The PDK used here is IHP SG13G2 with a modified .lib file: the timing, capacitance and power values were changed, while the .lef, .gds and wire RC files are unchanged. All results below are for the modified .lib, and differ from what the original PDK gives.

$ cat src/rtl/cdc_pkg.sv
// Shared CDC definitions: FSM state encoding, synchroniser depth limits, gray-to-binary helper.
package cdc_pkg;

    localparam int SYNC_STAGES_MIN = 2;
    localparam int SYNC_STAGES_MAX = 4;

    // Widest counter gray2bin can decode; narrower counters are zero-extended.
    localparam int G2B_MAXW = 64;

    localparam logic [1:0] ST_IDLE  = 2'd0;
    localparam logic [1:0] ST_TRACK = 2'd1;
    localparam logic [1:0] ST_HOLD  = 2'd2;

    typedef enum logic [1:0] {
        IDLE  = ST_IDLE,
        TRACK = ST_TRACK,
        HOLD  = ST_HOLD
    } state_t;

    // Bits at or above w are masked off, so only the low w bits of g are decoded.
    function automatic logic [G2B_MAXW-1:0] gray2bin(input logic [G2B_MAXW-1:0] g, input int w);
        logic [G2B_MAXW-1:0] mask;
        logic [G2B_MAXW-1:0] gm;
        logic [G2B_MAXW-1:0] b;
        mask = '1;
        if (w < G2B_MAXW) begin
            mask = (G2B_MAXW'(1) << w) - G2B_MAXW'(1);
        end
        gm = g & mask;
        b = '0;
        b[G2B_MAXW-1] = gm[G2B_MAXW-1];
        for (int i = G2B_MAXW - 2; i >= 0; i--) begin
            b[i] = b[i+1] ^ gm[i];
        end
        return b;
    endfunction

endpackage

$ cat src/rtl/sync_chain.sv
// Plain multi-flop synchroniser, no logic between stages; synchronous active-high reset.
module sync_chain #(
    parameter int W      = 1,
    parameter int STAGES = 2
) (
    input  logic         clk,
    input  logic         rst,
    input  logic [W-1:0] d_i,
    output logic [W-1:0] q_o
);

    logic [W-1:0] stage_q [STAGES];

    always_ff @(posedge clk) begin
        if (rst) begin
            for (int i = 0; i < STAGES; i++) begin
                stage_q[i] <= '0;
            end
        end else begin
            stage_q[0] <= d_i;
            for (int i = 1; i < STAGES; i++) begin
                stage_q[i] <= stage_q[i-1];
            end
        end
    end

    assign q_o = stage_q[STAGES-1];

endmodule

$ cat src/rtl/gray_sync_decoder.sv
// Gray counter CDC consumer: syncs gray+load, decodes, emits {bin_out, delta} beats; GRAY_CHECK_EN adds a sticky gray_err.
// Latency: gray_in stable at capture edge 1 shows on out_valid/bin_out after edge SYNC_STAGES+2.
// Backpressure: beat held stable while out_ready=0; only a load drop withdraws it.
module gray_sync_decoder
    import cdc_pkg::*;
#(
    parameter int K           = 8,
    parameter int SYNC_STAGES = 2
) (
    input  logic         clk,
    input  logic         rst,
    input  logic [K-1:0] gray_in,
    input  logic         load_in,
    input  logic         out_ready,
    output logic         out_valid,
    output logic [K-1:0] bin_out,
    output logic [K-1:0] delta,
    output logic         active,
    output logic         gray_err
);

    if (SYNC_STAGES < SYNC_STAGES_MIN || SYNC_STAGES > SYNC_STAGES_MAX) begin : g_bad_stages
        $error("gray_sync_decoder: SYNC_STAGES out of range");
    end
    if (K < 1 || K > G2B_MAXW) begin : g_bad_width
        $error("gray_sync_decoder: K out of range");
    end

    logic [K:0]   sync_q;
    logic [K-1:0] gray_s;
    logic         load_s;
    logic [K-1:0] bin_cur_q;
    state_t       state_q;
    logic [K-1:0] last_ack_q;
    logic [K-1:0] bin_out_q;
    logic [K-1:0] delta_q;
    logic         out_valid_q;
    logic         active_q;

    sync_chain #(
        .W      (K + 1),
        .STAGES (SYNC_STAGES)
    ) u_sync (
        .clk (clk),
        .rst (rst),
        .d_i ({load_in, gray_in}),
        .q_o (sync_q)
    );

    assign load_s = sync_q[K];
    assign gray_s = sync_q[K-1:0];

    always_ff @(posedge clk) begin
        if (rst) begin
            bin_cur_q <= '0;
        end else begin
            bin_cur_q <= K'(gray2bin(G2B_MAXW'(gray_s), K));
        end
    end

    // A load drop outranks everything, including an acceptance in the same cycle.
    always_ff @(posedge clk) begin
        if (rst) begin
            state_q     <= IDLE;
            last_ack_q  <= '0;
            bin_out_q   <= '0;
            delta_q     <= '0;
            out_valid_q <= 1'b0;
            active_q    <= 1'b0;
        end else begin
            case (state_q)
                IDLE: begin
                    out_valid_q <= 1'b0;
                    last_ack_q  <= '0;
                    if (load_s) begin
                        active_q <= 1'b1;
                        state_q  <= TRACK;
                    end else begin
                        active_q <= 1'b0;
                    end
                end
                TRACK: begin
                    if (!load_s) begin
                        out_valid_q <= 1'b0;
                        last_ack_q  <= '0;
                        active_q    <= 1'b0;
                        state_q     <= IDLE;
                    end else if (bin_cur_q != last_ack_q) begin
                        bin_out_q   <= bin_cur_q;
                        delta_q     <= bin_cur_q - last_ack_q;
                        out_valid_q <= 1'b1;
                        state_q     <= HOLD;
                    end
                end
                HOLD: begin
                    if (!load_s) begin
                        out_valid_q <= 1'b0;
                        last_ack_q  <= '0;
                        active_q    <= 1'b0;
                        state_q     <= IDLE;
                    end else if (out_ready) begin
                        last_ack_q <= bin_out_q;
                        if (bin_cur_q != bin_out_q) begin
                            bin_out_q <= bin_cur_q;
                            delta_q   <= bin_cur_q - bin_out_q;
                        end else begin
                            out_valid_q <= 1'b0;
                            state_q     <= TRACK;
                        end
                    end
                end
                default: begin
                    out_valid_q <= 1'b0;
                    active_q    <= 1'b0;
                    state_q     <= IDLE;
                end
            endcase
        end
    end

    assign out_valid = out_valid_q;
    assign bin_out   = bin_out_q;
    assign delta     = delta_q;
    assign active    = active_q;

`ifdef GRAY_CHECK_EN
    logic [K-1:0] gray_prev_q;
    logic         gray_err_q;

    // Only trustworthy when the source clock is slower than clk.
    always_ff @(posedge clk) begin
        if (rst) begin
            gray_prev_q <= '0;
            gray_err_q  <= 1'b0;
        end else begin
            gray_prev_q <= gray_s;
            if (active_q && ($countones(gray_s ^ gray_prev_q) > 1)) begin
                gray_err_q <= 1'b1;
            end
        end
    end

    assign gray_err = gray_err_q;
`else
    assign gray_err = 1'b0;
`endif

endmodule
$ cat config.mk
export PLATFORM = ihp-sg13g2
export DESIGN_NAME = gray_sync_decoder
export DESIGN_NICKNAME = d
export VERILOG_FILES = /design/src/rtl/cdc_pkg.sv /design/src/rtl/sync_chain.sv /design/src/rtl/gray_sync_decoder.sv
export SDC_FILE = /design/constraint.sdc
export NUM_CORES = 1
export LEC_CHECK = 0
export ABC_AREA = 1
export BUFFER_PORTS_ARGS = -buffer_cell sg13g2_buf_2
export CORE_MARGIN = 22
export CORE_UTILIZATION = 54
export DETAILED_ROUTE_END_ITERATION = 8
export LIB_FILES = /design/modified/sg13g2_stdcell_typ_1p20V_25C.lib
export PLACE_DENSITY_LB_ADDON = 0.1
export SETUP_SLACK_MARGIN = 0.1
export SYNTH_ARGS = -nofsm -noshare
export SYNTH_HDL_FRONTEND = slang
export SYNTH_SLANG_ARGS = --single-unit
export TNS_END_PERCENT = 10
$ cat constraint.sdc
create_clock -name clk -period 1 [get_ports clk]
set_input_delay 0.3 -clock clk [delete_from_list [all_inputs] [get_ports clk]]
set_output_delay 0.3 -clock clk [all_outputs]
set_load 0.01 [all_outputs]
$ cat ihp-sg13g2_excerpts/config.mk
# From ihp-sg13g2/config.mk (excerpt)
# The design's config.mk overrides what is set with ?=.
export DONT_USE_CELLS += \
sg13g2_lgcp_1 \
sg13g2_sighold \
sg13g2_slgcp_1 \
sg13g2_dfrbp_2
export MIN_ROUTING_LAYER    ?= Metal2
export MAX_ROUTING_LAYER    ?= Metal5
$ cat ihp-sg13g2_excerpts/tech.lef
# From ihp-sg13g2/lef/sg13g2_tech.lef (excerpt)
LAYER Metal2
  TYPE ROUTING ;
  DIRECTION VERTICAL ;
  PITCH 0.48 ;
  WIDTH 0.20 ;
END Metal2
LAYER Metal3
  TYPE ROUTING ;
  DIRECTION HORIZONTAL ;
  PITCH 0.42 ;
  WIDTH 0.20 ;
END Metal3
LAYER Metal4
  TYPE ROUTING ;
  DIRECTION VERTICAL ;
  PITCH 0.48 ;
  WIDTH 0.20 ;
END Metal4
LAYER Metal5
  TYPE ROUTING ;
  DIRECTION HORIZONTAL ;
  PITCH 0.42 ;
  WIDTH 0.20 ;
END Metal5
# From ihp-sg13g2/lef/sg13g2_stdcell.lef (excerpt)
SITE CoreSite
  CLASS CORE ;
  SIZE 0.48 BY 3.78 ;
END CoreSite
$ cat ihp-sg13g2_excerpts/setRC.tcl
# From ihp-sg13g2/setRC.tcl (excerpt)
# kohm/um and pF/um, for estimates until the routed wires are extracted.
set_layer_rc -layer Metal2 -resistance 2.53519E-03 -capacitance 1.69121E-04
set_layer_rc -layer Metal3 -resistance 1.54329E-03 -capacitance 1.82832E-04
set_layer_rc -layer Metal4 -resistance 6.31424E-04 -capacitance 1.66454E-04
set_layer_rc -layer Metal5 -resistance 6.84051E-04 -capacitance 8.57431E-05
set_wire_rc -signal -resistance 2.07259E-03 -capacitance 1.73072E-04
set_wire_rc -clock -resistance 2.48603E-03 -capacitance 1.44812E-04
$ cat ihp-sg13g2_excerpts/modified/cells.lib
/* modified .lib (not the original values) */
/* An excerpt, not the whole library; the values are the modified ones that the flow read. It holds,
   for a selection of cell families, the type with the most instances after synthesis of the first
   run. It also covers part of the worst setup path after layout of the first run. Delay tables are
   given for some arcs of that path, cut to the rows and columns near its slews and loads. Further
   tables are examples, with their first few index points only. Other cells, attributes and tables
   are omitted. */
/* /design/modified/sg13g2_stdcell_typ_1p20V_25C.lib (modified) */
library (sg13g2_stdcell_typ_1p20V_25C) {
  delay_model : table_lookup;
  capacitive_load_unit (1,pf);
  leakage_power_unit : "1pW";
  time_unit : "1ns";
  voltage_unit : "1V";
  nom_voltage : 1.2;
  power_lut_template (POWER_7x7ds1) {
    variable_1 : input_transition_time;
    variable_2 : total_output_net_capacitance;
  }
  lu_table_template (TIMING_DELAY_7x7ds1) {
    variable_1 : input_net_transition;
    variable_2 : total_output_net_capacitance;
  }
  power_lut_template (passive_POWER_7x1ds1) {
    variable_1 : input_transition_time;
  }
  cell (sg13g2_a21o_1) {
    area : 12.7008;
    cell_leakage_power : 264.354;
    pin (X) {
      direction : "output";
      function : "((A1*A2)+B1)";
      max_capacitance : 0.3;
      timing () {
        related_pin : "A1";
        timing_sense : positive_unate;
        timing_type : combinational;
        cell_rise (TIMING_DELAY_7x7ds1) {
          index_1 ("0.0186, 0.0966");
          index_2 ("0.001, 0.0234, 0.039");
          values ( \
            "0.0638073, 0.119653, 0.154424", \
            "0.092148, 0.148093, 0.182846" \
          );
        }
      }
    }
    pin (A1) {
      direction : "input";
      capacitance : 0.00331545;
      rise_capacitance : 0.00330618;
      fall_capacitance : 0.00332473;
    }
    pin (A2) {
      direction : "input";
      capacitance : 0.00342495;
      rise_capacitance : 0.0034787;
      fall_capacitance : 0.0033712;
    }
    pin (B1) {
      direction : "input";
      capacitance : 0.00321059;
      rise_capacitance : 0.00328907;
      fall_capacitance : 0.00313212;
    }
  }
  cell (sg13g2_and2_2) {
    area : 10.8864;
    cell_leakage_power : 323.893;
    pin (X) {
      direction : "output";
      function : "(A*B)";
      max_capacitance : 0.6;
      timing () {
        related_pin : "A";
        timing_sense : positive_unate;
        timing_type : combinational;
        cell_rise (TIMING_DELAY_7x7ds1) {
          index_1 ("0.0186, 0.0966, 0.174");
          index_2 ("0.001, 0.0468, 0.078");
          values ( \
            "0.0664854, 0.129525, 0.165172", \
            "0.095938, 0.159659, 0.195306", \
            "0.117018, 0.182282, 0.218017" \
          );
        }
      }
    }
    pin (A) {
      direction : "input";
      capacitance : 0.00312253;
      rise_capacitance : 0.00312745;
      fall_capacitance : 0.00311759;
    }
    pin (B) {
      direction : "input";
      capacitance : 0.00314046;
      rise_capacitance : 0.00321203;
      fall_capacitance : 0.00306889;
    }
  }
  cell (sg13g2_buf_2) {
    area : 9.072;
    cell_leakage_power : 295.918;
    pin (X) {
      direction : "output";
      function : "A";
      max_capacitance : 0.6;
    }
    pin (A) {
      direction : "input";
      capacitance : 0.00277642;
      rise_capacitance : 0.00282278;
      fall_capacitance : 0.00273005;
    }
  }
  cell (sg13g2_buf_4) {
    area : 14.5152;
    pin (X) {
      direction : "output";
      function : "A";
      max_capacitance : 1.2;
      timing () {
        related_pin : "A";
        timing_sense : positive_unate;
        timing_type : combinational;
        cell_fall (TIMING_DELAY_7x7ds1) {
          index_1 ("0.0186, 0.0966");
          index_2 ("0.001, 0.0936, 0.156");
          values ( \
            "0.0437112, 0.0886522, 0.113441", \
            "0.0698916, 0.115539, 0.140437" \
          );
        }
      }
    }
    pin (A) {
      direction : "input";
      capacitance : 0.00392428;
      rise_capacitance : 0.00409075;
      fall_capacitance : 0.00375782;
    }
  }
  cell (sg13g2_dfrbpq_1) {
    area : 48.9888;
    cell_leakage_power : 832.141;
    pin (Q) {
      direction : "output";
      function : "IQ";
      max_capacitance : 0.3;
      timing () {
        related_pin : "CLK";
        timing_sense : non_unate;
        timing_type : rising_edge;
        cell_rise (TIMING_DELAY_7x7ds1) {
          index_1 ("0.0186, 0.0966");
          index_2 ("0.001, 0.0234");
          values ( \
            "0.131302, 0.186107", \
            "0.162862, 0.21815" \
          );
        }
      }
    }
    pin (CLK) {
      direction : "input";
      capacitance : 0.00326822;
      rise_capacitance : 0.00350383;
      fall_capacitance : 0.00299334;
      internal_power () {
        rise_power (passive_POWER_7x1ds1) {
          index_1 ("0.0186, 0.0966");
          values ( \
            "0.00872697, 0.0084218" \
          );
        }
      }
    }
    pin (D) {
      direction : "input";
      capacitance : 0.00167515;
      rise_capacitance : 0.00166325;
      fall_capacitance : 0.00168707;
    }
    pin (RESET_B) {
      direction : "input";
      capacitance : 0.00600226;
      rise_capacitance : 0.00601398;
      fall_capacitance : 0.00599249;
    }
    ff (IQ,IQN) {
      clear : "RESET_B'";
      clocked_on : "CLK";
      next_state : "D";
    }
  }
  cell (sg13g2_inv_1) {
    area : 5.4432;
    cell_leakage_power : 117.186;
    pin (Y) {
      direction : "output";
      function : "!(A)";
      max_capacitance : 0.3;
      timing () {
        related_pin : "A";
        timing_sense : negative_unate;
        timing_type : combinational;
        cell_rise (TIMING_DELAY_7x7ds1) {
          index_1 ("0.0186, 0.0966");
          index_2 ("0.001, 0.0234, 0.039");
          values ( \
            "0.0121332, 0.0500892, 0.0756008", \
            "0.0235017, 0.0751536, 0.101682" \
          );
        }
      }
      internal_power () {
        related_pin : "A";
        rise_power (POWER_7x7ds1) {
          index_1 ("0.0186, 0.0966");
          index_2 ("0.001, 0.0234");
          values ( \
            "0.00106286, 0.00136677", \
            "0.00106254, 0.0011976" \
          );
        }
      }
    }
    pin (A) {
      direction : "input";
      capacitance : 0.0029248;
      rise_capacitance : 0.00297758;
      fall_capacitance : 0.00287202;
    }
  }
  cell (sg13g2_inv_4) {
    area : 10.8864;
    pin (Y) {
      direction : "output";
      function : "!(A)";
      max_capacitance : 1.2;
      timing () {
        related_pin : "A";
        timing_sense : negative_unate;
        timing_type : combinational;
        cell_fall (TIMING_DELAY_7x7ds1) {
          index_1 ("0.0186, 0.0966");
          index_2 ("0.001, 0.0936");
          values ( \
            "0.00959611, 0.0425474", \
            "0.0188684, 0.0694294" \
          );
        }
      }
    }
    pin (A) {
      direction : "input";
      capacitance : 0.0114455;
      rise_capacitance : 0.0116507;
      fall_capacitance : 0.0112402;
    }
  }
  cell (sg13g2_nand2_1) {
    area : 7.2576;
    cell_leakage_power : 138.93;
    pin (Y) {
      direction : "output";
      function : "!(A*B)";
      max_capacitance : 0.3;
      internal_power () {
        related_pin : "B";
        rise_power (POWER_7x7ds1) {
          index_1 ("0.0186, 0.0966");
          index_2 ("0.001, 0.0234, 0.039");
          values ( \
            "0.00126598, 0.00136173, 0.00134571", \
            "0.00116697, 0.00127338, 0.00127676" \
          );
        }
      }
    }
    pin (A) {
      direction : "input";
      capacitance : 0.00282821;
      rise_capacitance : 0.00286909;
      fall_capacitance : 0.00278734;
    }
    pin (B) {
      direction : "input";
      capacitance : 0.00291856;
      rise_capacitance : 0.00303411;
      fall_capacitance : 0.002803;
    }
  }
  cell (sg13g2_nand2_2) {
    area : 10.8864;
    pin (Y) {
      direction : "output";
      function : "!(A*B)";
      max_capacitance : 0.6;
      timing () {
        related_pin : "A";
        timing_sense : negative_unate;
        timing_type : combinational;
        cell_rise (TIMING_DELAY_7x7ds1) {
          index_1 ("0.0186, 0.0966");
          index_2 ("0.001, 0.0468, 0.078");
          values ( \
            "0.0110402, 0.0468143, 0.0702356", \
            "0.0210448, 0.0698501, 0.0940842" \
          );
        }
      }
    }
    pin (A) {
      direction : "input";
      capacitance : 0.00547979;
      rise_capacitance : 0.00557054;
      fall_capacitance : 0.00538905;
    }
    pin (B) {
      direction : "input";
      capacitance : 0.00559887;
      rise_capacitance : 0.00583326;
      fall_capacitance : 0.00536447;
    }
  }
  cell (sg13g2_nor2_1) {
    area : 7.2576;
    cell_leakage_power : 170.822;
    pin (Y) {
      direction : "output";
      function : "!(A+B)";
      max_capacitance : 0.3;
    }
    pin (A) {
      direction : "input";
      capacitance : 0.00346638;
      rise_capacitance : 0.00343389;
      fall_capacitance : 0.00349887;
    }
    pin (B) {
      direction : "input";
      capacitance : 0.00332773;
      rise_capacitance : 0.00341176;
      fall_capacitance : 0.00324369;
    }
  }
  cell (sg13g2_nor4_2) {
    area : 21.7728;
    pin (Y) {
      direction : "output";
      function : "!(A+B+C+D)";
      max_capacitance : 0.6;
      timing () {
        related_pin : "B";
        timing_sense : negative_unate;
        timing_type : combinational;
        cell_rise (TIMING_DELAY_7x7ds1) {
          index_1 ("0.0186, 0.0966");
          index_2 ("0.001, 0.0468, 0.078");
          values ( \
            "0.0755454, 0.270658, 0.401663", \
            "0.0935581, 0.289615, 0.420882" \
          );
        }
      }
    }
    pin (A) {
      direction : "input";
      capacitance : 0.00656512;
      rise_capacitance : 0.00648928;
      fall_capacitance : 0.00664096;
    }
    pin (B) {
      direction : "input";
      capacitance : 0.00651756;
      rise_capacitance : 0.00649778;
      fall_capacitance : 0.00653733;
    }
    pin (C) {
      direction : "input";
      capacitance : 0.00646615;
      rise_capacitance : 0.00649817;
      fall_capacitance : 0.00643413;
    }
    pin (D) {
      direction : "input";
      capacitance : 0.00630873;
      rise_capacitance : 0.0065193;
      fall_capacitance : 0.00609816;
    }
  }
  cell (sg13g2_o21ai_1) {
    area : 9.072;
    cell_leakage_power : 173.497;
    pin (Y) {
      direction : "output";
      function : "!((A1+A2)*B1)";
      max_capacitance : 0.3;
      timing () {
        related_pin : "A1";
        timing_sense : negative_unate;
        timing_type : combinational;
        cell_rise (TIMING_DELAY_7x7ds1) {
          index_1 ("0.0186, 0.0966");
          index_2 ("0.001, 0.0234, 0.039");
          values ( \
            "0.0380997, 0.127467, 0.188661", \
            "0.0543485, 0.145938, 0.207293" \
          );
        }
      }
    }
    pin (A1) {
      direction : "input";
      capacitance : 0.00354013;
      rise_capacitance : 0.00363739;
      fall_capacitance : 0.00344287;
    }
    pin (A2) {
      direction : "input";
      capacitance : 0.00350763;
      rise_capacitance : 0.00370392;
      fall_capacitance : 0.00331134;
    }
    pin (B1) {
      direction : "input";
      capacitance : 0.00337011;
      rise_capacitance : 0.0034646;
      fall_capacitance : 0.00327562;
    }
  }
  cell (sg13g2_or2_1) {
    area : 9.072;
    cell_leakage_power : 279.195;
    pin (X) {
      direction : "output";
      function : "(A+B)";
      max_capacitance : 0.3;
      timing () {
        related_pin : "A";
        timing_sense : positive_unate;
        timing_type : combinational;
        cell_rise (TIMING_DELAY_7x7ds1) {
          index_1 ("0.0186, 0.0966, 0.174");
          index_2 ("0.001, 0.0234, 0.039");
          values ( \
            "0.0529847, 0.115001, 0.155828", \
            "0.0879186, 0.150426, 0.191303", \
            "0.110447, 0.173772, 0.21461" \
          );
        }
      }
    }
    pin (A) {
      direction : "input";
      capacitance : 0.00283906;
      rise_capacitance : 0.00282819;
      fall_capacitance : 0.00284992;
    }
    pin (B) {
      direction : "input";
      capacitance : 0.00264169;
      rise_capacitance : 0.0027013;
      fall_capacitance : 0.00258206;
    }
  }
  cell (sg13g2_tiehi) {
    area : 7.2576;
    cell_leakage_power : 155.617;
    pin (L_HI) {
      direction : "output";
      function : "1";
    }
  }
  cell (sg13g2_xnor2_1) {
    area : 14.5152;
    cell_leakage_power : 467.441;
    pin (Y) {
      direction : "output";
      function : "!(A^B)";
      max_capacitance : 0.3;
      timing () {
        related_pin : "A";
        timing_sense : non_unate;
        timing_type : combinational;
        cell_rise (TIMING_DELAY_7x7ds1) {
          index_1 ("0.0186, 0.0966, 0.174");
          index_2 ("0.001, 0.0234, 0.039");
          values ( \
            "0.0288299, 0.0987999, 0.146464", \
            "0.043427, 0.115849, 0.163706", \
            "0.052495, 0.130575, 0.178845" \
          );
        }
      }
    }
    pin (A) {
      direction : "input";
      capacitance : 0.00843268;
      rise_capacitance : 0.00848247;
      fall_capacitance : 0.0083829;
    }
    pin (B) {
      direction : "input";
      capacitance : 0.00763247;
      rise_capacitance : 0.00766441;
      fall_capacitance : 0.00760052;
    }
  }
}
Results with the modified .lib:
# Word level (Yosys, flattened, before mapping)
# Memories as Yosys holds them, arrays and structs flattened.
# Index checks and enable logic that the tools add are counted.
[op_classes]
reduce_logical = 8
bitwise = 9
mul = 0
n_eq_ne = 15
n_shift = 0
n_lt_le_gt_ge = 0
div_mod_pow = 0
add_sub_neg = 2
n_mux = 37
[ops]
columns = ["cell", "n"]
rows = [
  ["8-bit two-way mux", 13],
  ["8-bit one-hot mux with 2 select lines", 2],
  ["8-bit one-hot mux with 3 select lines", 1],
  ["9-bit two-way mux", 2],
  ["2-bit != test, second input constant", 8],
  ["8-bit != test", 2],
  ["8-bit subtractor", 2],
  ["2-bit two-way mux", 6],
  ["1-bit two-way mux", 10],
  ["3-bit != test, second input constant", 3],
  ["1-bit XOR", 7],
  ["2-bit one-hot mux with 3 select lines", 1],
  ["3-bit AND reduction", 2],
  ["6-bit AND reduction", 1],
  ["1-bit one-hot mux with 2 select lines", 2],
  ["4-bit AND reduction", 1],
  ["3-bit nonzero test", 1],
  ["2-bit by 1-bit == test with 1-bit output, second input constant", 1],
  ["2-bit == test, second input constant", 1],
  ["2-bit logical NOT", 1],
  ["1-bit OR", 2],
  ["2-bit nonzero test", 1],
  ["2-bit OR reduction", 1],
]
[word_totals]
mem_count = 1
elab_cells = 79
romBits = 0
reg_bits = 36
output_inout_bits = 19
latchBits = 0
ram_bits = 18
[memory_table]
columns = ["name", "words", "width", "rd", "rd_ports_with_merged_regs", "wr", "line_no", "rtl"]
rows = [
  ["u_sync.stage_q", 2, 9, 2, 0, 2, "sync_chain.sv:12", "logic [W-1:0] stage_q [STAGES];"],
]

# Longest topological paths before layout
# Gate-level depths: netlist of the first run.
# An unclocked memory read counts as a cell.
[depth]
ltp_word = 8
mapped_depth = 16

# Cells and area by module
# From an unflattened synthesis of the first run, not the netlist that was laid out.
[unflattened]
hier_cells = 430
area_unflattened_um2 = 5787.9
[by_module_without_submodules]
columns = ["module", "seq_area_each_um2", "cells_per_inst", "area_per_inst_um2", "instances"]
rows = [
  ["gray_sync_decoder", 1763.6, 364, 4487.0, 1],
  ["sync_chain", 881.8, 66, 1300.9, 1],
]

# Worst setup path after synthesis of the first run
# Ideal clock, no wire load.
[synth_path]
path_kind = "reg2reg"
startpoint = "register bin_cur_q[2]"
endpoint = "register bin_out_q[7] (netlist: bin_out[7])"
path_stages_with_launch = 15
required_ns = 0.906
setup_time_ns = 0.094
path_slack_ns = 0.261
arrival_time_ns = 0.645
path_cell_list = "dfrbpq_1 > inv_4 > nand2_2 > and2_2 > nand2_2 > nor2_2 > nand4_1 > nand2_1 > inv_1 > nand2_2 > inv_4 > buf_16 > nand2b_2 > nand3_1 > inv_1"
[synth_via]
elab_chain_cells = 3
elab_cells_between_ends = 5
classes_between = "eq/ne: 4; reduce/logical: 1"
[synth_rtl]
columns = ["item", "line_no", "rtl"]
rows = [
  ["from (decl)", "gray_sync_decoder.sv:32", "logic [K-1:0] bin_cur_q;"],
  ["from (signal assigned)", "gray_sync_decoder.sv:57", "bin_cur_q <= K'(gray2bin(G2B_MAXW'(gray_s), K));"],
  ["8-bit != test, on equally long branches", "gray_sync_decoder.sv:103, gray_sync_decoder.sv:88", ""],
  ["2-bit != test (no line)", "-", ""],
  ["6-bit AND reduction (no line) (*)", "-", ""],
  ["to (signal assigned)", "gray_sync_decoder.sv:89", "bin_out_q <= bin_cur_q;"],
  ["to (signal assigned)", "gray_sync_decoder.sv:104", "bin_out_q <= bin_cur_q;"],
  ["to (decl)", "gray_sync_decoder.sv:35", "logic [K-1:0] bin_out_q;"],
]
# Mark *: on every way between the ends. The rest lies on a longest branch, timed or not.
# A chain may end at the register's enable or synchronous reset.

# Worst setup path after layout of the first run
[layout_path]
startpoint = "register bin_cur_q[6]"
endpoint = "register bin_out_q[6] (netlist: bin_out[6])"
[layout_via]
elab_chain_cells = 4
elab_cells_between_ends = 11
classes_between = "eq/ne: 4; mux: 6; reduce/logical: 1"
[layout_rtl]
columns = ["item"]
rows = [
  ["branches (longest 4 deep; another with 8-bit != test)"],
]
# Parallel ways; which one is timed is not known. The select of a mux whose other input is x is not followed.

# Use of the excerpt's cells after synthesis of the first run
[synth_cell_usage]
columns = ["lib_cell", "n", "total_area_um2"]
rows = [
  ["nand2_1", 121, 878.2],
  ["inv_1", 91, 495.3],
  ["dfrbpq_1", 54, 2645.4],
  ["nand2_2", 20, 217.7],
  ["o21ai_1", 14, 127.0],
  ["xnor2_1", 8, 116.1],
  ["inv_4", 5, 54.4],
  ["a21o_1", 4, 50.8],
  ["nor2_1", 4, 29.0],
  ["buf_2", 3, 27.2],
  ["nor4_2", 1, 21.8],
  ["and2_2", 1, 10.9],
  ["or2_1", 1, 9.1],
  ["tiehi", 1, 7.3],
  ["types not in the excerpt (12)", 100, 974.3],
  ["all cells", 428, 5664.6],
]

# Slew, load and delay along the final worst setup path of the first run
# Extracted parasitics: loads include the wires, and delays are computed at the effective capacitance, not at the whole load.
[layout_path_start]
path_kind = "reg2reg"
launch_clk_at_ns = 0.1582
[layout_path_arcs]
columns = ["lib_cell", "pins", "edges", "wire_delay_in_ns", "input_slew_ns", "fanout", "load_cap_pF", "arc_delay_ns", "t_out_ns"]
rows = [
  ["dfrbpq_1", "CLK to Q", "rise to rise", 0.0000, 0.0356, 3, 0.0196, 0.1838, 0.3420],
  ["inv_4", "A to Y", "rise to fall", 0.0001, 0.0732, 3, 0.0148, 0.0228, 0.3649],
  ["nand2_1", "A to Y", "fall to rise", 0.0001, 0.0152, 3, 0.0157, 0.0340, 0.3991],
  ["nand2_2", "B to Y", "rise to fall", 0.0001, 0.0410, 2, 0.0188, 0.0433, 0.4425],
  ["nor4_2", "B to Y", "fall to rise", 0.0002, 0.0363, 1, 0.0056, 0.0994, 0.5422],
  ["nand4_1", "A to Y", "rise to fall", 0.0001, 0.0783, 2, 0.0083, 0.0742, 0.6164],
  ["nand2_1", "A to Y", "fall to rise", 0.0001, 0.0694, 1, 0.0067, 0.0304, 0.6470],
  ["nand2_2", "A to Y", "rise to fall", 0.0001, 0.0244, 2, 0.0109, 0.0277, 0.6747],
  ["nand2_2", "A to Y", "fall to rise", 0.0001, 0.0236, 7, 0.0353, 0.0390, 0.7138],
  ["inv_4", "A to Y", "rise to fall", 0.0002, 0.0442, 6, 0.0404, 0.0285, 0.7426],
  ["buf_4", "A to X", "fall to fall", 0.0002, 0.0243, 8, 0.0576, 0.0721, 0.8148],
  ["nand2_2", "A to Y", "fall to rise", 0.0015, 0.0408, 1, 0.0034, 0.0160, 0.8323],
  ["nand3_1", "A to Y", "rise to fall", 0.0000, 0.0116, 1, 0.0081, 0.0455, 0.8779],
  ["inv_1", "A to Y", "fall to rise", 0.0001, 0.0518, 1, 0.0038, 0.0223, 0.9003],
]
[layout_capture]
arrival_time_ns = 0.9004
required_ns = 1.0654
path_slack_ns = 0.1651

Results with the modified .lib:
==> results of run 1 <==
[worst max path at each step]
stage                                    to  slack (ns)  cells past startpoint
floorplan           bin_out[7]$_SDFFE_PP0P_        0.26                     14
global placement    bin_out[6]$_SDFFE_PP0P_        0.14                     13
detailed placement    delta[6]$_SDFFE_PP0P_        0.12                     13
CTS                 bin_out[6]$_SDFFE_PP0P_        0.11                     13
global route        bin_out[6]$_SDFFE_PP0P_         0.1                     14
finish              bin_out[6]$_SDFFE_PP0P_        0.17                     13
[cells by family after synthesis]
family,Yosys count,share of synthesized area
AOI/OAI and AO/OA,18,0.0314
other,2,0.00256
DFF,54,0.467
buffers and inverters,109,0.124
and+or+nand+nor,234,0.347
xor gates and xnor gates,11,0.0282
[cells in the mapped netlist (all sizes together), types with 2 or more instances]
cell,count
nand2,141
inv,101
dfrbpq,54
nand3,53
nand2b,26
o21ai,14
buf,8
xnor2,8
nor2,6
a21o,4
nand4,4
xor2,3
and2,2
[metal layers]
layer,vias up,wire length [um],GRT usage
Metal5,-,53,0
Metal4,3,469,0
Metal3,62,3660,0.0878
Metal2,1051,5130,0.168
Metal1,1471,-,-
[registers in the layout, indices dropped and copies added, names as in the netlist]
register,count
u_sync.stage_q,18
bin_cur_q,8
bin_out,8
delta,8
last_ack_q,8
state_q,2
active,1
out_valid,1
[cells in the final DEF, fill, tap and decap left out, drive strengths merged]
cell type,netlist,routed
nand3,53,53
nand2b,26,26
o21ai,14,14
xnor2,8,8
dfrbpq,54,54
nor4,1,1
xor2,3,3
buf,8,57
a21o,4,4
or2,1,1
tielo,1,1
and2,2,2
nand2,141,141
inv,101,103
tiehi,1,54
nand4,4,4
nor2,6,6
[power breakdown]
group / switching (mW) / internal [mW] / total [mW]
logic: 0.288 / 0.113 / 0.401
clock network: 0.513 / 0.215 / 0.729
registers: 0.0314 / 2.37 / 2.40
total: 0.832 / 2.70 / 3.53
[cell type report]
class,instances,area [um^2],share of cell area
clock inverters,2,10.9,0.00167
inverters,101,586,0.0900
repair buffers,48,428,0.0658
tie cells,55,399,0.0613
flip-flops and latches,54,2650,0.408
multi-input cells,263,2300,0.353
clock buffers,9,131,0.0201
[what timing repair did]
item                       CTS  global route
setup endpoints to repair    0            13
setup buffers                0             2
resized for setup            0             8
[worst max-delay path, cell delays in order, from the launching register on]
cell      delay [ns]
dfrbpq_1        0.18
inv_4           0.02
nand2_1         0.03
nand2_2         0.04
nor4_2          0.10
nand4_1         0.07
nand2_1         0.03
nand2_2         0.03
nand2_2         0.04
inv_4           0.03
buf_4           0.07
nand2_2         0.02
nand3_1         0.05
inv_1           0.02
[stage by stage]
step	area, um^2	hold slack [ns]	total power, mW
floorplan	6050	0.183	2.71
global placement	6340	0.185	2.80
detailed placement	6340	0.188	2.81
CTS	6480	0.197	3.57
global route	6510	0.204	3.70
finish	6510	0.194	3.53
==> results.yml, run 1 <==
setup_path:
  crit_path_end_kind: "flip-flop"
  rr_worst_depth: 13
  r2r_start: "bin_cur_q[6]$_SDFF_PP0_"
  cp-start-kind: "flip-flop"
  r2r-end: "bin_out[6]$_SDFFE_PP0P_"
  r2r_slack_ns: 0.17
  crit_arrival_ns: 0.90
  worstPathMaxFanout: 8
  cp-startpoint: "bin_cur_q[6]$_SDFF_PP0_"
  required_ns: 1.07
  critPathKind: "flip-flop to flip-flop"
final_layout:
  syn_to_final_growth_pct: 14.9
  final_nets: 544
  fin_cells: 532
  num_antenna_cells: 0
  num-fill-cells: 531
  drive_gt1_frac: 0.154
  utilization: 0.648
routing:
  ant_nets: 0
  viasPerCell: 4.86
  drtPass1Iterations: 4
  drt_iter0_drc: 141
  wl_um: 9310
  wire_per_inst_um: 17.5
  dr_total_vias: 2587
  drcViolationCount: 0
clocking:
  htreeDepth: 3
  clock_sinks: 54
  clk_path_buf_depth: 2
  clk_latency_ns: 0.16
  cts_inserted_buffers: 9
  postCtsHoldBufs: 0
  cts_root_buf: "buf_4"
  clk_pin_slew_ns: 0.04
  tritoncts: "done"
hold_path:
  hold_end: "u_sync.stage_q[0][17]$_SDFF_PP0_"
  hold_start: "u_sync.stage_q[0][8]$_SDFF_PP0_"
  hold_path.class: "flip-flop to flip-flop"
  holdPathStages: 2
timing:
  min_period_over_period: 0.835
  fmax_mhz: 1200
  drv_fanout: 0
  hold_viol: 0
  period_needed_ns: 0.835
  finClkSkew_ns: 0.00642
  setup_viol: 0
  fin_setup_tns_ns: 0
  worst_slack_ns: 0.165
  worst_pin_slew_ns: 0.151
  relSlewSlack: 0.940
  finalMaxSlewViolations: 0
  rsz0062_at_grt: "false"
yosys:
  seq_area_frac_synth: 0.467
  synth_top_cell_area_share: 0.467
  netlist_instances: 428
  synthTopCellsByArea: "dfrbpq_1 47%, nand2_1 16%, inv_1 8.7%, nand3_1 8.5%, nand2b_1 4.0%"
  ys.warnings.count: 1
  ys_ff_latch: 54
  yosysTopAreaCell: "dfrbpq_1"
  yosys.cell_types.count: 26
  synth_flop_cell: "dfrbpq_1"
  netlist_area_um2: 5660
  syn_area_per_cell_um2: 13.2
pwr:
  pwr_density_cell_nw_per_um2: 542
  p_leak_nw: 594
  ir_drop_uv: 8120
floorplanning:
  start_util: 0.564
  nWellTaps: 0
  die_area_um2: 21400
  core_area_um2: 10000
  die_x_um: 146
  pin_count: 31
  die_h_um: 146
  rows: 26
placed_design:
  dp_hpwl_um: 7320
  place_congestion: 0.487
  dpl_worst_slack_ns: 0.123
  dp_cells: 519
  io_buffer_count: 29
global_route:
  grt_pass1_vias: 2489
  track_usage: 0.0615
  grt_max_degree: 9
  grt_antenna_before_repair: 0
  grt_pass1_wl_um: 14900
  grt_overflow: 0
outcome:
  status: "finished clean"
job:
  drv_cap: 0
Note: power is estimated with default switching activity, not from simulation.
==> run 2: changes to the inputs <==
- clock period: 1 -> 0.8 ns (I/O delays scaled with it)
Results with the modified .lib:
==> results.yml, run 2 (same netlist as run 1, synthesis figures left out) <==
placed_design:
  place_area_um2: 6460
  dp_hpwl_um: 7380
  io_buffer_count: 29
  place_congestion: 0.482
timing:
  fmax_mhz: 1270
  finClkSkew_ns: 0.00415
  timing.hold.ws_ns: 0.173
  relSlewSlack: 0.936
  period_needed_ns: 0.790
  drv_fanout: 0
  finalMaxSlewViolations: 0
  hold_viol: 0
  fin_setup_tns_ns: 0
  worst_pin_slew_ns: 0.161
  setup_viol: 0
  min_period_over_period: 0.987
  rsz0062_at_grt: "true"
clocking:
  clock_sinks: 54
  clk_pin_slew_ns: 0.04
  htreeDepth: 3
  clk_latency_ns: 0.16
  cts_root_buf: "buf_4"
  tritoncts: "done"
  clk_path_buf_depth: 2
  cts_inserted_buffers: 9
global_route:
  grt_max_degree: 9
  grt_pass1_vias: 2638
  grt_pass1_wl_um: 15700
  track_usage: 0.0646
  grt_overflow: 0
  grt_antenna_before_repair: 0
routing:
  dr_total_vias: 2637
  drcViolationCount: 0
  ant_nets: 0
  drt_iter0_drc: 161
  wl_um: 9700
  viasPerCell: 4.64
  drtPass1Iterations: 4
  dr_wl_metal3_um: 3710
  wire_per_inst_um: 17.1
  routed-wl-metal4_um: 474
  drt-metal2-wl_um: 5490
setup_path:
  crit_chain: "buf_1 > nand2_2 > nand2_2 > nor4_2 > nand4_1 > nand2_1 > nand2_2 > nand2_2 > inv_4 > buf_1 > nand2_2 > nand3_1 > inv_1"
  critPathKind: "flip-flop to flip-flop"
  required_ns: 0.87
  path_depth: 13
  path_buf_inv: 4
  rr_worst_depth: 13
  max_stage_delay_ns: 0.17
  crit_family: "simple AND/OR/NAND/NOR gates"
  cpMostUsedCell: "nand2_2"
  slowest_stage: "dfrbpq_2"
  crit_path_end_kind: "flip-flop"
  worstPathMaxFanout: 6
  crit_arrival_ns: 0.86
  cp-start-kind: "flip-flop"
floorplanning:
  pin_count: 31
  core_area_um2: 10000
  nWellTaps: 0
  die_area_um2: 21400
  start_util: 0.564
  die_x_um: 146
  die_h_um: 146
  rows: 26
hold_path:
  holdPathStages: 3
  hold_path.class: "input pin to flip-flop"
pwr:
  p_leak_nw: 509
  power_mw: 4.50
  pwr_density_cell_nw_per_um2: 652
  ir_drop_uv: 11700
final_layout:
  final_nets: 575
  final_common_cell: "nand2_1"
  largest-register: "u_sync.stage_q"
  largest_reg_flops: 18
  drive_gt1_frac: 0.195
  utilization: 0.687
  seqCellArea_um2: 2670
  num-fill-cells: 558
  multi_input_area_um2: 2350
  syn_to_final_growth_pct: 21.8
  final_cell_mix: "109 x nand2_1, 90 x inv_1, 54 x tiehi, 53 x nand3_1, 46 x buf_1"
  num_antenna_cells: 0
  final_area_um2: 6900
job:
  drv_cap: 0
outcome:
  status: "finished clean"
==> run 2: changes by cell type in the layout (fill, tap and decap cells not counted), moves of 3 or more <==
| cell | before | now |
|---|---|---|
| buf_8 | 1 | 5 |
| nand2_1 | 121 | 109 |
| inv_2 | 5 | 8 |
| buf_1 | 15 | 46 |
| dfrbpq_2 | 5 | 12 |
| nand2_2 | 20 | 32 |
| inv_1 | 93 | 90 |
| dfrbpq_1 | 49 | 42 |
==> run 2: power by group <==
group	switching, mW	internal, mW
sequential	0.0375	2.97
combinational	0.384	0.163
clock	0.636	0.313
==> run 2: repair_timing <==
item,CTS,global route
pin swaps,12,9
resized for setup,19,4
setup buffers,20,6
hold buffers,0,0
setup endpoints to repair,21,29
==> run 2: worst paths after layout <==
path	start	end	slack, ns
worst min register to register	u_sync.stage_q[0][8]$_SDFF_PP0_	u_sync.stage_q[0][17]$_SDFF_PP0_	0.19
worst max register to register	bin_cur_q[5]$_SDFF_PP0_	delta[0]$_SDFFE_PP0P_	0.01
worst min-delay path	gray_in[3]	u_sync.stage_q[0][3]$_SDFF_PP0_	0.17
worst max-delay path	bin_cur_q[5]$_SDFF_PP0_	delta[0]$_SDFFE_PP0P_	0.01
==> run 2: per-layer routing <==
layer | vias to the layer above | GRT usage | share of wire
Metal5 | - | 0 | 0.0025
Metal4 | 3 | 0.00130 | 0.049
Metal3 | 64 | 0.0883 | 0.38
Metal2 | 1034 | 0.181 | 0.57
Metal1 | 1536 | - | -
==> run 2: worst min-delay path: stages <==
cell and delay, ns:
buf_2 0.04, nand2_1 0.02, inv_1 0.01
==> run 2: cell type report <==
type,count,area share
clock inverters,2,0.00158
inverters,101,0.0857
multi-input cells,263,0.341
clock buffers,14,0.0242
repair buffers,79,0.104
tie cells,55,0.0578
flip-flops and latches,54,0.387
==> run 2: through the flow <==
stage / cells / setup slack, ns
after floorplan: 481 / 0.0937
after global placement: 526 / 0.0212
after detailed placement: 526 / -0.00231
after CTS: 562 / 0.0239
after global routing: 568 / -0.0532
final: 568 / 0.0103
==> run 3: changes to the inputs <==
- CELL_PAD_IN_SITES_DETAIL_PLACEMENT: not set -> 1
- CELL_PAD_IN_SITES_GLOBAL_PLACEMENT: not set -> 1
- CORE_UTILIZATION: 54 -> 46
Results with the modified .lib:
==> results.yml, run 3 (same netlist as run 1, synthesis figures left out) <==
final_layout:
  fin_cells: 577
  utilization: 0.579
  drive_gt1_frac: 0.229
  largest_reg_flops: 18
  syn_to_final_growth_pct: 24.2
  final_area_um2: 7040
  final_common_cell: "nand2_1"
  final_nets: 584
  num-fill-cells: 907
  final_cell_mix: "100 x nand2_1, 87 x inv_1, 54 x tiehi, 53 x nand3_1, 50 x buf_1"
  num_antenna_cells: 0
  largest-register: "u_sync.stage_q"
clocking:
  cts_root_buf: "buf_4"
  cts_inserted_buffers: 9
  clk_path_buf_depth: 2
  tritoncts: "done"
  clk_latency_ns: 0.17
  clock_sinks: 54
  clk_pin_slew_ns: 0.04
  htreeDepth: 3
global_route:
  track_usage: 0.0682
  grt_pass1_wl_um: 18500
  grt_max_degree: 9
  grt_antenna_before_repair: 0
  grt_overflow: 0
  grt_pass1_vias: 2959
routing:
  drcViolationCount: 0
  viasPerCell: 4.76
  drtPass1Iterations: 4
  ant_nets: 0
  drt_iter0_drc: 118
  dr_total_vias: 2746
  wire_per_inst_um: 19.5
  wl_um: 11300
setup_path:
  cp-startpoint: "u_sync.stage_q[0][16]$_SDFF_PP0_"
  required_ns: 0.87
  r2r_slack_ns: -0.002
  crit_path_end_kind: "flip-flop"
  crit_chain: "xnor2_1 > xor2_1 > xnor2_1 > inv_1 > nand2_2 > nand2_2 > nand2_2 > nand2_1 > nand2b_1 > nand2_1 > nand2b_1 > nand3_1 > inv_1"
  r2r-end: "bin_cur_q[0]$_SDFF_PP0_"
  cp-start-kind: "flip-flop"
  max_stage_delay_ns: 0.17
  critPathKind: "flip-flop to flip-flop"
  crit_family: "XOR/XNOR gates"
  rr_worst_depth: 13
  slowest_stage: "dfrbpq_2"
  r2r_start: "u_sync.stage_q[0][16]$_SDFF_PP0_"
  cpMostUsedCell: "nand2_2"
  crit_path_end: "bin_cur_q[0]$_SDFF_PP0_"
  worstPathMaxFanout: 3
  path_depth: 13
  crit_arrival_ns: 0.87
  path_buf_inv: 2
placed_design:
  io_buffer_count: 29
  place_area_um2: 6490
  dpl_worst_slack_ns: -0.00850
  place_congestion: 0.479
  dp_hpwl_um: 8460
  dp_cells: 530
timing:
  worst_slack_ns: -0.00223
  period_needed_ns: 0.802
  finClkSkew_ns: 0.00470
  relSlewSlack: 0.936
  hold_viol: 0
  min_period_over_period: 1.00
  setup_viol: 1
  timing.hold.ws_ns: 0.168
  worst_pin_slew_ns: 0.160
  rsz0062_at_grt: "true"
  fmax_mhz: 1250
  fin_setup_tns_ns: -0.00223
  drv_fanout: 0
  finalMaxSlewViolations: 0
outcome:
  status: "finished, violations left"
  violations: "setup timing"
pwr:
  pwr_density_cell_nw_per_um2: 650
  p_leak_nw: 693
  power_mw: 4.58
  ir_drop_uv: 8860
floorplanning:
  start_util: 0.466
  die_x_um: 155
  die_h_um: 155
  die_area_um2: 24000
  rows: 29
  pin_count: 31
  nWellTaps: 0
  core_area_um2: 12200
hold_path:
  hold_path.class: "input pin to flip-flop"
job:
  drv_cap: 0
run 3: changes by cell type in the layout (fill, tap and decap cells not counted):
cell,delta
inv_1,-3
buf_4,+3
dfrbpq_2,+4
nand2_2,+9
dfrbpq_1,-4
buf_2,+2
buf_1,+4
inv_2,+3
nand2_1,-9
run 3: worst reg2reg max path: cells and delay by family, from the launching register on:
kind | cells | stage delay (ns)
DFF | 1 | 0.17
xor gates and xnor gates | 3 | 0.27
buffers and inverters | 2 | 0.05
and+or+nand+nor | 8 | 0.22
run 3: repair_timing:
item	in CTS	in global routing
resized for setup	22	17
setup buffers	29	2
setup endpoints to repair	22	27
cloned	0	0
pin swaps	17	12
hold buffers	0	0
run 3: worst min path at each step:
| stage | startpoint | to | slack, ns | cells after the start |
|---|---|---|---|---|
| after floorplan | u_sync.stage_q[0][1]$_SDFF_PP0_ | u_sync.stage_q[0][10]$_SDFF_PP0_ | 0.18 | 2 |
| after global placement | u_sync.stage_q[0][4]$_SDFF_PP0_ | u_sync.stage_q[0][13]$_SDFF_PP0_ | 0.19 | 2 |
| after detailed placement | u_sync.stage_q[0][4]$_SDFF_PP0_ | u_sync.stage_q[0][13]$_SDFF_PP0_ | 0.19 | 2 |
| after CTS | gray_in[3] | u_sync.stage_q[0][3]$_SDFF_PP0_ | 0.16 | 3 |
| after global routing | gray_in[3] | u_sync.stage_q[0][3]$_SDFF_PP0_ | 0.15 | 3 |
| final | gray_in[2] | u_sync.stage_q[0][2]$_SDFF_PP0_ | 0.17 | 3 |
run 3: where the power goes:
| group | internal [mW] | switching [mW] | total, mW |
|---|---|---|---|
| Sequential | 2.97 | 0.0432 | 3.01 |
| Clock | 0.314 | 0.668 | 0.983 |
| Combinational | 0.171 | 0.411 | 0.582 |
run 3: area by class of cell:
| class | instances | area (um^2) | area share |
|---|---|---|---|
| clock inverter | 2 | 10.9 | 0.00155 |
| sequential | 54 | 2670 | 0.380 |
| tie | 55 | 399 | 0.0567 |
| timing repair buffer | 88 | 806 | 0.114 |
| clock buffer | 14 | 167 | 0.0237 |
| multi-input combinational | 263 | 2380 | 0.339 |
| inverter | 101 | 597 | 0.0848 |
run 3: per-layer routing:
metal | routed length, um | part of all wire | GRT usage | vias to the layer above
Metal3 | 4020 | 0.36 | 0.0876 | 33
Metal4 | 299 | 0.027 | 0 | 0
Metal5 | 0 | 0 | 0 | -
Metal2 | 6960 | 0.62 | 0.200 | 1157
Metal1 | - | - | - | 1556
